**config.mk**
```make
export PLATFORM = ihp-sg13g2
export DESIGN_NAME = riscv_mul_iter
export DESIGN_NICKNAME = d
export VERILOG_FILES = /design/src/rtl/riscv_mul_iter.sv
export SDC_FILE = /design/constraint.sdc
export NUM_CORES = 2
export LEC_CHECK = 0
export BUFFER_PORTS_ARGS = -buffer_cell sg13g2_buf_2
export CORE_ASPECT_RATIO = 1.4
export CORE_MARGIN = 22
export CORE_UTILIZATION = 70
export DETAILED_ROUTE_END_ITERATION = 10
export PLACE_DENSITY = 0.89
export SLEW_MARGIN = 20
export SYNTH_ARGS = -nofsm -noshare
export SYNTH_HDL_FRONTEND = slang
export SYNTH_SLANG_ARGS = --single-unit
```
**constraint.sdc**
```tcl
create_clock -name clk -period 20.6 [get_ports clk]
set_input_delay 1.03 -clock clk [delete_from_list [all_inputs] [get_ports clk]]
set_output_delay 1.03 -clock clk [all_outputs]
set_load 0.05 [all_outputs]
```
**src/rtl/riscv_mul_iter.sv**
```systemverilog
// riscv_mul_iter: iterative RV M-extension multiplier (MUL/MULH/MULHSU/MULHU,
// plus MULW when XLEN=64) built on a radix-2^BITS_PER_CYCLE shift-add
// datapath. A one-entry product cache answers a MUL that follows a
// MULH-family op on identical operands in a single cycle.
//
// Ports:
//   clk        in   rising-edge clock
//   rst        in   synchronous reset, active-high
//   flush      in   aborts the current operation and invalidates the cache
//   req_valid  in   request valid
//   req_ready  out  request can be accepted (IDLE and not in reset)
//   req_op     in   0=MUL 1=MULH 2=MULHSU 3=MULHU
//   req_word   in   MULW (only honoured when XLEN=64)
//   req_opa    in   operand A (rs1)
//   req_opb    in   operand B (rs2)
//   rsp_valid  out  result valid, held until rsp_ready
//   rsp_ready  in   consumer accepts the result
//   rsp_result out  result
//   busy       out  unit is not idle
module riscv_mul_iter #(
  parameter int XLEN           = 32,
  parameter int BITS_PER_CYCLE = 4,
  parameter int ENABLE_CACHE   = 1
) (
  input  logic            clk,
  input  logic            rst,
  input  logic            flush,
  input  logic            req_valid,
  output logic            req_ready,
  input  logic [1:0]      req_op,
  input  logic            req_word,
  input  logic [XLEN-1:0] req_opa,
  input  logic [XLEN-1:0] req_opb,
  output logic            rsp_valid,
  input  logic            rsp_ready,
  output logic [XLEN-1:0] rsp_result,
  output logic            busy
);

  localparam int PW     = 2 * XLEN;
  localparam int BPC    = BITS_PER_CYCLE;
  localparam int N_FULL = XLEN / BPC;
  localparam int N_WORD = 32 / BPC;
  localparam int CW     = $clog2(XLEN);

  localparam logic [1:0] OP_MUL    = 2'd0;
  localparam logic [1:0] OP_MULH   = 2'd1;
  localparam logic [1:0] OP_MULHSU = 2'd2;
  localparam logic [1:0] OP_MULHU  = 2'd3;

  typedef enum logic [1:0] {
    S_IDLE = 2'd0,
    S_CALC = 2'd1,
    S_SIGN = 2'd2,
    S_DONE = 2'd3
  } state_t;

  // Sign-extend a 32-bit value to the datapath width.
  function automatic logic [XLEN-1:0] sext32(input logic [31:0] v);
    logic [XLEN-1:0] r;
    r       = {XLEN{v[31]}};
    r[31:0] = v;
    return r;
  endfunction

  // Registered state
  state_t            state_q, state_d;
  logic [CW-1:0]     cnt_q, cnt_d;
  logic [PW-1:0]     acc_q, acc_d;
  logic [PW-1:0]     mag_a_q, mag_a_d;   // shifted left BPC each iteration
  logic [XLEN-1:0]   mag_b_q, mag_b_d;   // shifted right BPC each iteration
  logic              neg_q, neg_d;
  logic [1:0]        op_q, op_d;
  logic              word_q, word_d;
  logic [XLEN-1:0]   opa_q, opa_d;
  logic [XLEN-1:0]   opb_q, opb_d;
  logic              rsp_valid_q, rsp_valid_d;
  logic [XLEN-1:0]   rsp_result_q, rsp_result_d;
  logic              busy_q, busy_d;
  logic              c_valid_q, c_valid_d;
  logic [XLEN-1:0]   c_opa_q, c_opa_d;
  logic [XLEN-1:0]   c_opb_q, c_opb_d;
  logic [1:0]        c_op_q, c_op_d;
  logic [PW-1:0]     c_prod_q, c_prod_d;

  // Combinational helpers
  logic              word_s;
  logic [XLEN-1:0]   opa_x_s, opb_x_s;
  logic              sign_a_s, sign_b_s;
  logic [XLEN-1:0]   abs_a_s, abs_b_s;
  logic [XLEN-1:0]   mag_a_s, mag_b_s;
  logic              neg_s;
  logic              hit_s;
  logic [XLEN-1:0]   hit_result_s;
  logic [PW-1:0]     pp_s;
  logic [PW-1:0]     signed_prod_s;
  logic [XLEN-1:0]   sign_result_s;

  assign req_ready  = (state_q == S_IDLE) && !rst;
  assign rsp_valid  = rsp_valid_q;
  assign rsp_result = rsp_result_q;
  assign busy       = busy_q;

  // Operand preparation: word extension, magnitudes and result sign.
  always_comb begin
    if (XLEN == 64) begin
      word_s = req_word;
    end else begin
      word_s = 1'b0;
    end
    if (word_s) begin
      opa_x_s = sext32(req_opa[31:0]);
      opb_x_s = sext32(req_opb[31:0]);
    end else begin
      opa_x_s = req_opa;
      opb_x_s = req_opb;
    end
    sign_a_s = opa_x_s[XLEN-1];
    sign_b_s = opb_x_s[XLEN-1];
    // Magnitude of the most negative value wraps to itself, which is the
    // correct unsigned magnitude.
    abs_a_s = sign_a_s ? (~opa_x_s + {{(XLEN-1){1'b0}}, 1'b1}) : opa_x_s;
    abs_b_s = sign_b_s ? (~opb_x_s + {{(XLEN-1){1'b0}}, 1'b1}) : opb_x_s;
    if (word_s) begin
      mag_a_s = abs_a_s;
      mag_b_s = abs_b_s;
      neg_s   = sign_a_s ^ sign_b_s;
    end else begin
      case (req_op)
        OP_MUL, OP_MULH: begin
          mag_a_s = abs_a_s;
          mag_b_s = abs_b_s;
          neg_s   = sign_a_s ^ sign_b_s;
        end
        OP_MULHSU: begin
          mag_a_s = abs_a_s;
          mag_b_s = opb_x_s;
          neg_s   = sign_a_s;
        end
        OP_MULHU: begin
          mag_a_s = opa_x_s;
          mag_b_s = opb_x_s;
          neg_s   = 1'b0;
        end
        default: begin
          mag_a_s = abs_a_s;
          mag_b_s = abs_b_s;
          neg_s   = sign_a_s ^ sign_b_s;
        end
      endcase
    end
  end

  // Product cache lookup against the incoming request.
  always_comb begin
    hit_s = (ENABLE_CACHE != 0) && c_valid_q && !word_s &&
            (req_opa == c_opa_q) && (req_opb == c_opb_q) &&
            ((req_op == OP_MUL) || (req_op == c_op_q));
    if (req_op == OP_MUL) begin
      hit_result_s = c_prod_q[XLEN-1:0];
    end else begin
      hit_result_s = c_prod_q[PW-1:XLEN];
    end
  end

  // Partial product of the shifted A magnitude with the low BPC bits of B.
  always_comb begin
    pp_s = {PW{1'b0}};
    for (int i = 0; i < BPC; i++) begin
      if (mag_b_q[i]) begin
        pp_s = pp_s + (mag_a_q << i);
      end else begin
        pp_s = pp_s;
      end
    end
  end

  // Sign fix-up of the accumulated magnitude and result selection.
  always_comb begin
    if (neg_q) begin
      signed_prod_s = ~acc_q + {{(PW-1){1'b0}}, 1'b1};
    end else begin
      signed_prod_s = acc_q;
    end
    if (word_q) begin
      sign_result_s = sext32(signed_prod_s[31:0]);
    end else if (op_q == OP_MUL) begin
      sign_result_s = signed_prod_s[XLEN-1:0];
    end else begin
      sign_result_s = signed_prod_s[PW-1:XLEN];
    end
  end

  // Next-state logic for the FSM, datapath and cache.
  always_comb begin
    state_d      = state_q;
    cnt_d        = cnt_q;
    acc_d        = acc_q;
    mag_a_d      = mag_a_q;
    mag_b_d      = mag_b_q;
    neg_d        = neg_q;
    op_d         = op_q;
    word_d       = word_q;
    opa_d        = opa_q;
    opb_d        = opb_q;
    rsp_valid_d  = rsp_valid_q;
    rsp_result_d = rsp_result_q;
    c_valid_d    = c_valid_q;
    c_opa_d      = c_opa_q;
    c_opb_d      = c_opb_q;
    c_op_d       = c_op_q;
    c_prod_d     = c_prod_q;
    if (flush) begin
      // Flush beats both accept and the response handshake.
      state_d     = S_IDLE;
      rsp_valid_d = 1'b0;
      c_valid_d   = 1'b0;
    end else begin
      case (state_q)
        S_IDLE: begin
          if (req_valid && req_ready) begin
            op_d    = req_op;
            word_d  = word_s;
            opa_d   = req_opa;
            opb_d   = req_opb;
            neg_d   = neg_s;
            mag_a_d = {{XLEN{1'b0}}, mag_a_s};
            mag_b_d = mag_b_s;
            acc_d   = {PW{1'b0}};
            cnt_d   = word_s ? CW'(N_WORD - 1) : CW'(N_FULL - 1);
            if (hit_s) begin
              state_d      = S_DONE;
              rsp_valid_d  = 1'b1;
              rsp_result_d = hit_result_s;
            end else begin
              state_d = S_CALC;
            end
          end else begin
            state_d = S_IDLE;
          end
        end
        S_CALC: begin
          acc_d   = acc_q + pp_s;
          mag_a_d = mag_a_q << BPC;
          mag_b_d = mag_b_q >> BPC;
          if (cnt_q == {CW{1'b0}}) begin
            state_d = S_SIGN;
          end else begin
            cnt_d = cnt_q - {{(CW-1){1'b0}}, 1'b1};
          end
        end
        S_SIGN: begin
          acc_d        = signed_prod_s;
          rsp_result_d = sign_result_s;
          rsp_valid_d  = 1'b1;
          state_d      = S_DONE;
          // Word results are not full products, so they never enter the cache.
          if (!word_q) begin
            c_valid_d = 1'b1;
            c_opa_d   = opa_q;
            c_opb_d   = opb_q;
            c_op_d    = op_q;
            c_prod_d  = signed_prod_s;
          end else begin
            c_valid_d = c_valid_q;
          end
        end
        S_DONE: begin
          if (rsp_ready) begin
            state_d     = S_IDLE;
            rsp_valid_d = 1'b0;
          end else begin
            state_d = S_DONE;
          end
        end
        default: begin
          state_d     = S_IDLE;
          rsp_valid_d = 1'b0;
        end
      endcase
    end
    busy_d = (state_d != S_IDLE);
  end

  // State and datapath registers with synchronous reset.
  always_ff @(posedge clk) begin
    if (rst) begin
      state_q      <= S_IDLE;
      cnt_q        <= {CW{1'b0}};
      acc_q        <= {PW{1'b0}};
      mag_a_q      <= {PW{1'b0}};
      mag_b_q      <= {XLEN{1'b0}};
      neg_q        <= 1'b0;
      op_q         <= 2'd0;
      word_q       <= 1'b0;
      opa_q        <= {XLEN{1'b0}};
      opb_q        <= {XLEN{1'b0}};
      rsp_valid_q  <= 1'b0;
      rsp_result_q <= {XLEN{1'b0}};
      busy_q       <= 1'b0;
      c_valid_q    <= 1'b0;
      c_opa_q      <= {XLEN{1'b0}};
      c_opb_q      <= {XLEN{1'b0}};
      c_op_q       <= 2'd0;
      c_prod_q     <= {PW{1'b0}};
    end else begin
      state_q      <= state_d;
      cnt_q        <= cnt_d;
      acc_q        <= acc_d;
      mag_a_q      <= mag_a_d;
      mag_b_q      <= mag_b_d;
      neg_q        <= neg_d;
      op_q         <= op_d;
      word_q       <= word_d;
      opa_q        <= opa_d;
      opb_q        <= opb_d;
      rsp_valid_q  <= rsp_valid_d;
      rsp_result_q <= rsp_result_d;
      busy_q       <= busy_d;
      c_valid_q    <= c_valid_d;
      c_opa_q      <= c_opa_d;
      c_opb_q      <= c_opb_d;
      c_op_q       <= c_op_d;
      c_prod_q     <= c_prod_d;
    end
  end

endmodule

```
==> parameters.txt <==
Parameter                              Value

GRT
  Number of antenna violations at the first check in global routing ... 1
  Remaining global-route overflow ... 0
  Pin count of the biggest net entering global routing ... 9
  First-pass GRT wire length ... 307,000 um
  Total track usage ... 0.164
  Via count of the first global-routing pass ... 45,900

Synth
  Most used standard cell by instance count after synthesis ... sg13g2_nand2_1
  Yosys warns ... 1
  Post-synthesis cell count ... 6,994
  Share of the synthesized area in the top cell type ... 0.234
  Primary flip-flop cell chosen by synthesis mapping ... sg13g2_dfrbpq_1
  Top post-synthesis cells by area ... sg13g2_dfrbpq_1 (23%), sg13g2_nand2_1 (7.6%), sg13g2_nor2_1 (6.7%)
  Cell taking the most area after synthesis ... sg13g2_dfrbpq_1
  Synth Cell Area ... between 0.08 and 0.09 sq mm
  Sequential-to-total area share from yosys stat ... 0.234
  Top cells by instance count after synthesis ... sg13g2_nand2_1 (871), sg13g2_nor2_1 (767), sg13g2_buf_1 (647)
  Post-Synthesis Mean Instance Area ... ~12 sq um
  Flops & latches, synth ... 399
  Synth cell types ... 43

Die
  Well-Tap Cells ... 0
  Initial Utilization ... 0.708
  Die Area ... 0.152 sq mm
  Die H ... roughly 450 um
  Cell Rows ... 107
  Count of pins on the block boundary ... 107
  Die width ... 336 um
  Area of the core region ... approximately 0.12 sq mm

Pwr
  Switching Share ... 0.212
  Relative contribution of the clock network to total power ... 0.347
  Comb power frac ... 0.118
  Leakage ... 2420 nW
  Sequential group share of total power ... 0.535
  Cell area power density ... 23.8 mW/mm^2
  Switching component of the power ... 0.432 mW
  Overall power consumption ... 2.04 mW
  Worst IR Drop VDD ... 0.601 mV
  Internal power ... roughly 1.6 mW

Timing
  Clock skew after layout ... 0.0136 ns
  Max Clock Freq ... 93.5 MHz
  Headroom to the max-slew limit ... 0.744
  Period utilization ... 0.519
  Final-layout setup total negative slack ... 0 ns
  Number of pins exceeding their max-slew limit in the final report ... 0
  Slew at the pin closest to its max-slew limit ... 0.641 ns
  Pins over their fanout limit ... 0
  Total setup violations reported at the end of the flow ... 0
  Fin. Hold Viols ... 0
  Unrepaired setup endpoints after global routing ... false
  Time the final worst path needs with I/O delays and setup ... 10.70 ns

Route
  Highest routed metal layer ... Metal5
  Wire length on Metal2 ... around 95,000 um
  Detailed-route vias per instance ... 7.12
  WL Metal4 ... about 26,000 um
  Final wirelength ... 198,000 um
  Remaining number of nets flagged by the antenna check after routing ... 0
  First-pass DRT Iterations ... 6
  Initial drt markers ... 5,034
  Amount of wire on Metal3 after detailed routing ... between 70,000 and 80,000 um
  Vias post-DR ... approximately 52,000
  DRC Markers ... 0
  DR WL/cell ... 27.3 um

CTS
  Clock Sink Count ... 399
  Hold buffer count at CTS ... 0
  Root Buffer Master ... sg13g2_buf_16
  Number of gates resized after CTS ... 0
  CTS tree ... done
  Clock H-tree levels ... 3
  Skew-Pair Late Insertion Delay ... ~0.30 ns
  Number of buffers created by CTS ... 59
  Clk pin slew, worst setup/hold paths ... 0.03 ns
  Buffer count from post-CTS setup fixing ... 0
  Number of buffers on the longest clock path ... 3

Setup path
  Setup Crit Path Kind ... flop to flop
  Critical path capture point type ... flop
  Slowest stage delay, CP ... about 0.49 ns
  Slowest-stage cell, CP ... sg13g2_a221oi_1
  Worst path most repeated cell ... sg13g2_buf_1
  Data arrival, critical path ... 10.86 ns
  CP Data Required Time ... 20.77 ns
  Kind of launch point of the worst setup path ... flop
  Critical Path Fanout Max ... 8

Status
  Run status ... finished, final reports clean

Layout
  Leading registers by flop count ... acc_q: 64 flops, c_prod_q: 64 flops, mag_a_q: 64 flops
  Relative area change from synthesis to final layout ... 3.07%
  Post-route core utilization ... 0.730
  Layout cell share with drive strength beyond 1 ... 0.0349
  Number of nets in the finished design ... ~7,300
  Antenna diode instance count ... 0

Hold path
  Worst hold path class ... flop to flop

Placement
  Number of buffers added on ports ... between 100 and 150
  Post-DP HPWL ... between 150,000 and 200,000 um
  Global placement routability congestion ... 0.562

Run
  Max-cap violation count ... 0
worst paths after layout:
check                                 from           to  slack [ns]  cells after the start
worst min-delay path             opb_q[21]  c_opb_q[21]        0.29                      2
worst min register to register   opb_q[21]  c_opb_q[21]        0.29                      2
worst max register to register  mag_b_q[0]    acc_q[63]        9.90                     55
worst max-delay path            mag_b_q[0]    acc_q[63]        9.90                     55
metrics by stage:
step / worst slack (ns) / area, sq um / std cells / hold WS [ns]
2_1_floorplan: 12.87 / 86300 / 7392 / 0.267
3_3_place_gp: 10.44 / 83000 / 7174 / 0.278
3_5_place_dp: 10.23 / 83000 / 7174 / 0.281
4_1_cts: 10.11 / 86000 / 7240 / 0.275
5_1_grt: 9.12 / 86000 / 7240 / 0.305
6_report: 9.90 / 86000 / 7240 / 0.286
kinds of logic after synthesis:
| family | count (synthesis) | synth area share |
|---|---|---|
| compound gates | 1677 | 0.208 |
| xor+xnor | 486 | 0.0846 |
| buf+inv | 1193 | 0.122 |
| flops | 399 | 0.234 |
| mux | 100 | 0.0237 |
| other cells | 1 | 0.0000870 |
| simple gates | 3138 | 0.327 |
per-layer routing:
layer,vias up,track usage
Metal5,-,0.000158
Metal4,59,0.0213
Metal3,3678,0.221
Metal2,23600,0.438
Metal1,24200,-
cell type report:
cell class	count	area, sq um
Fill cell	5619	31900
Clock buffer	65	2950
Clock inverter	1	5.44
Sequential cell	399	19500
Tie cell	399	2900
Timing Repair Buffer	752	5650
Inverter	223	1240
Multi-Input combinational cell	5401	53700
layout by cell type, fill, tap and decap left out, drive strengths merged:
cell type,netlist,layout
a21o,146,146
a21oi,624,624
a221oi,228,228
a22oi,156,156
and2,129,129
and3,58,58
and4,49,49
buf,970,817
dfrbpq,399,399
inv,223,224
mux2,92,92
mux4,8,8
nand2,880,880
nand2b,126,126
nand3,254,254
nand3b,57,57
nand4,129,129
nor2,771,771
nor2b,110,110
nor3,301,301
nor4,97,97
o21ai,523,523
or2,90,90
or3,54,54
or4,33,33
tiehi,1,399
xnor2,376,376
xor2,110,110
power groups by stage:
stage	Combinational, mW	Clock, mW	Sequential [mW]
after floorplan	0.187	0	1.09
after global placement	0.223	0	1.10
after detailed placement	0.229	0	1.10
after CTS	0.233	0.703	1.09
after global routing	0.262	0.730	1.09
final	0.241	0.709	1.09
critical path, delay by kind of cell, from the launching register on:
family,cells,cell delay [ns]
flip-flops,1,0.30
XOR/XNOR,2,0.37
multiplexers,3,0.75
AO/OA/AOI/OAI,23,4.59
AND/OR/NAND/NOR,18,2.92
buffers and inverters,9,1.59
Power figures use the tool's default switching activity.
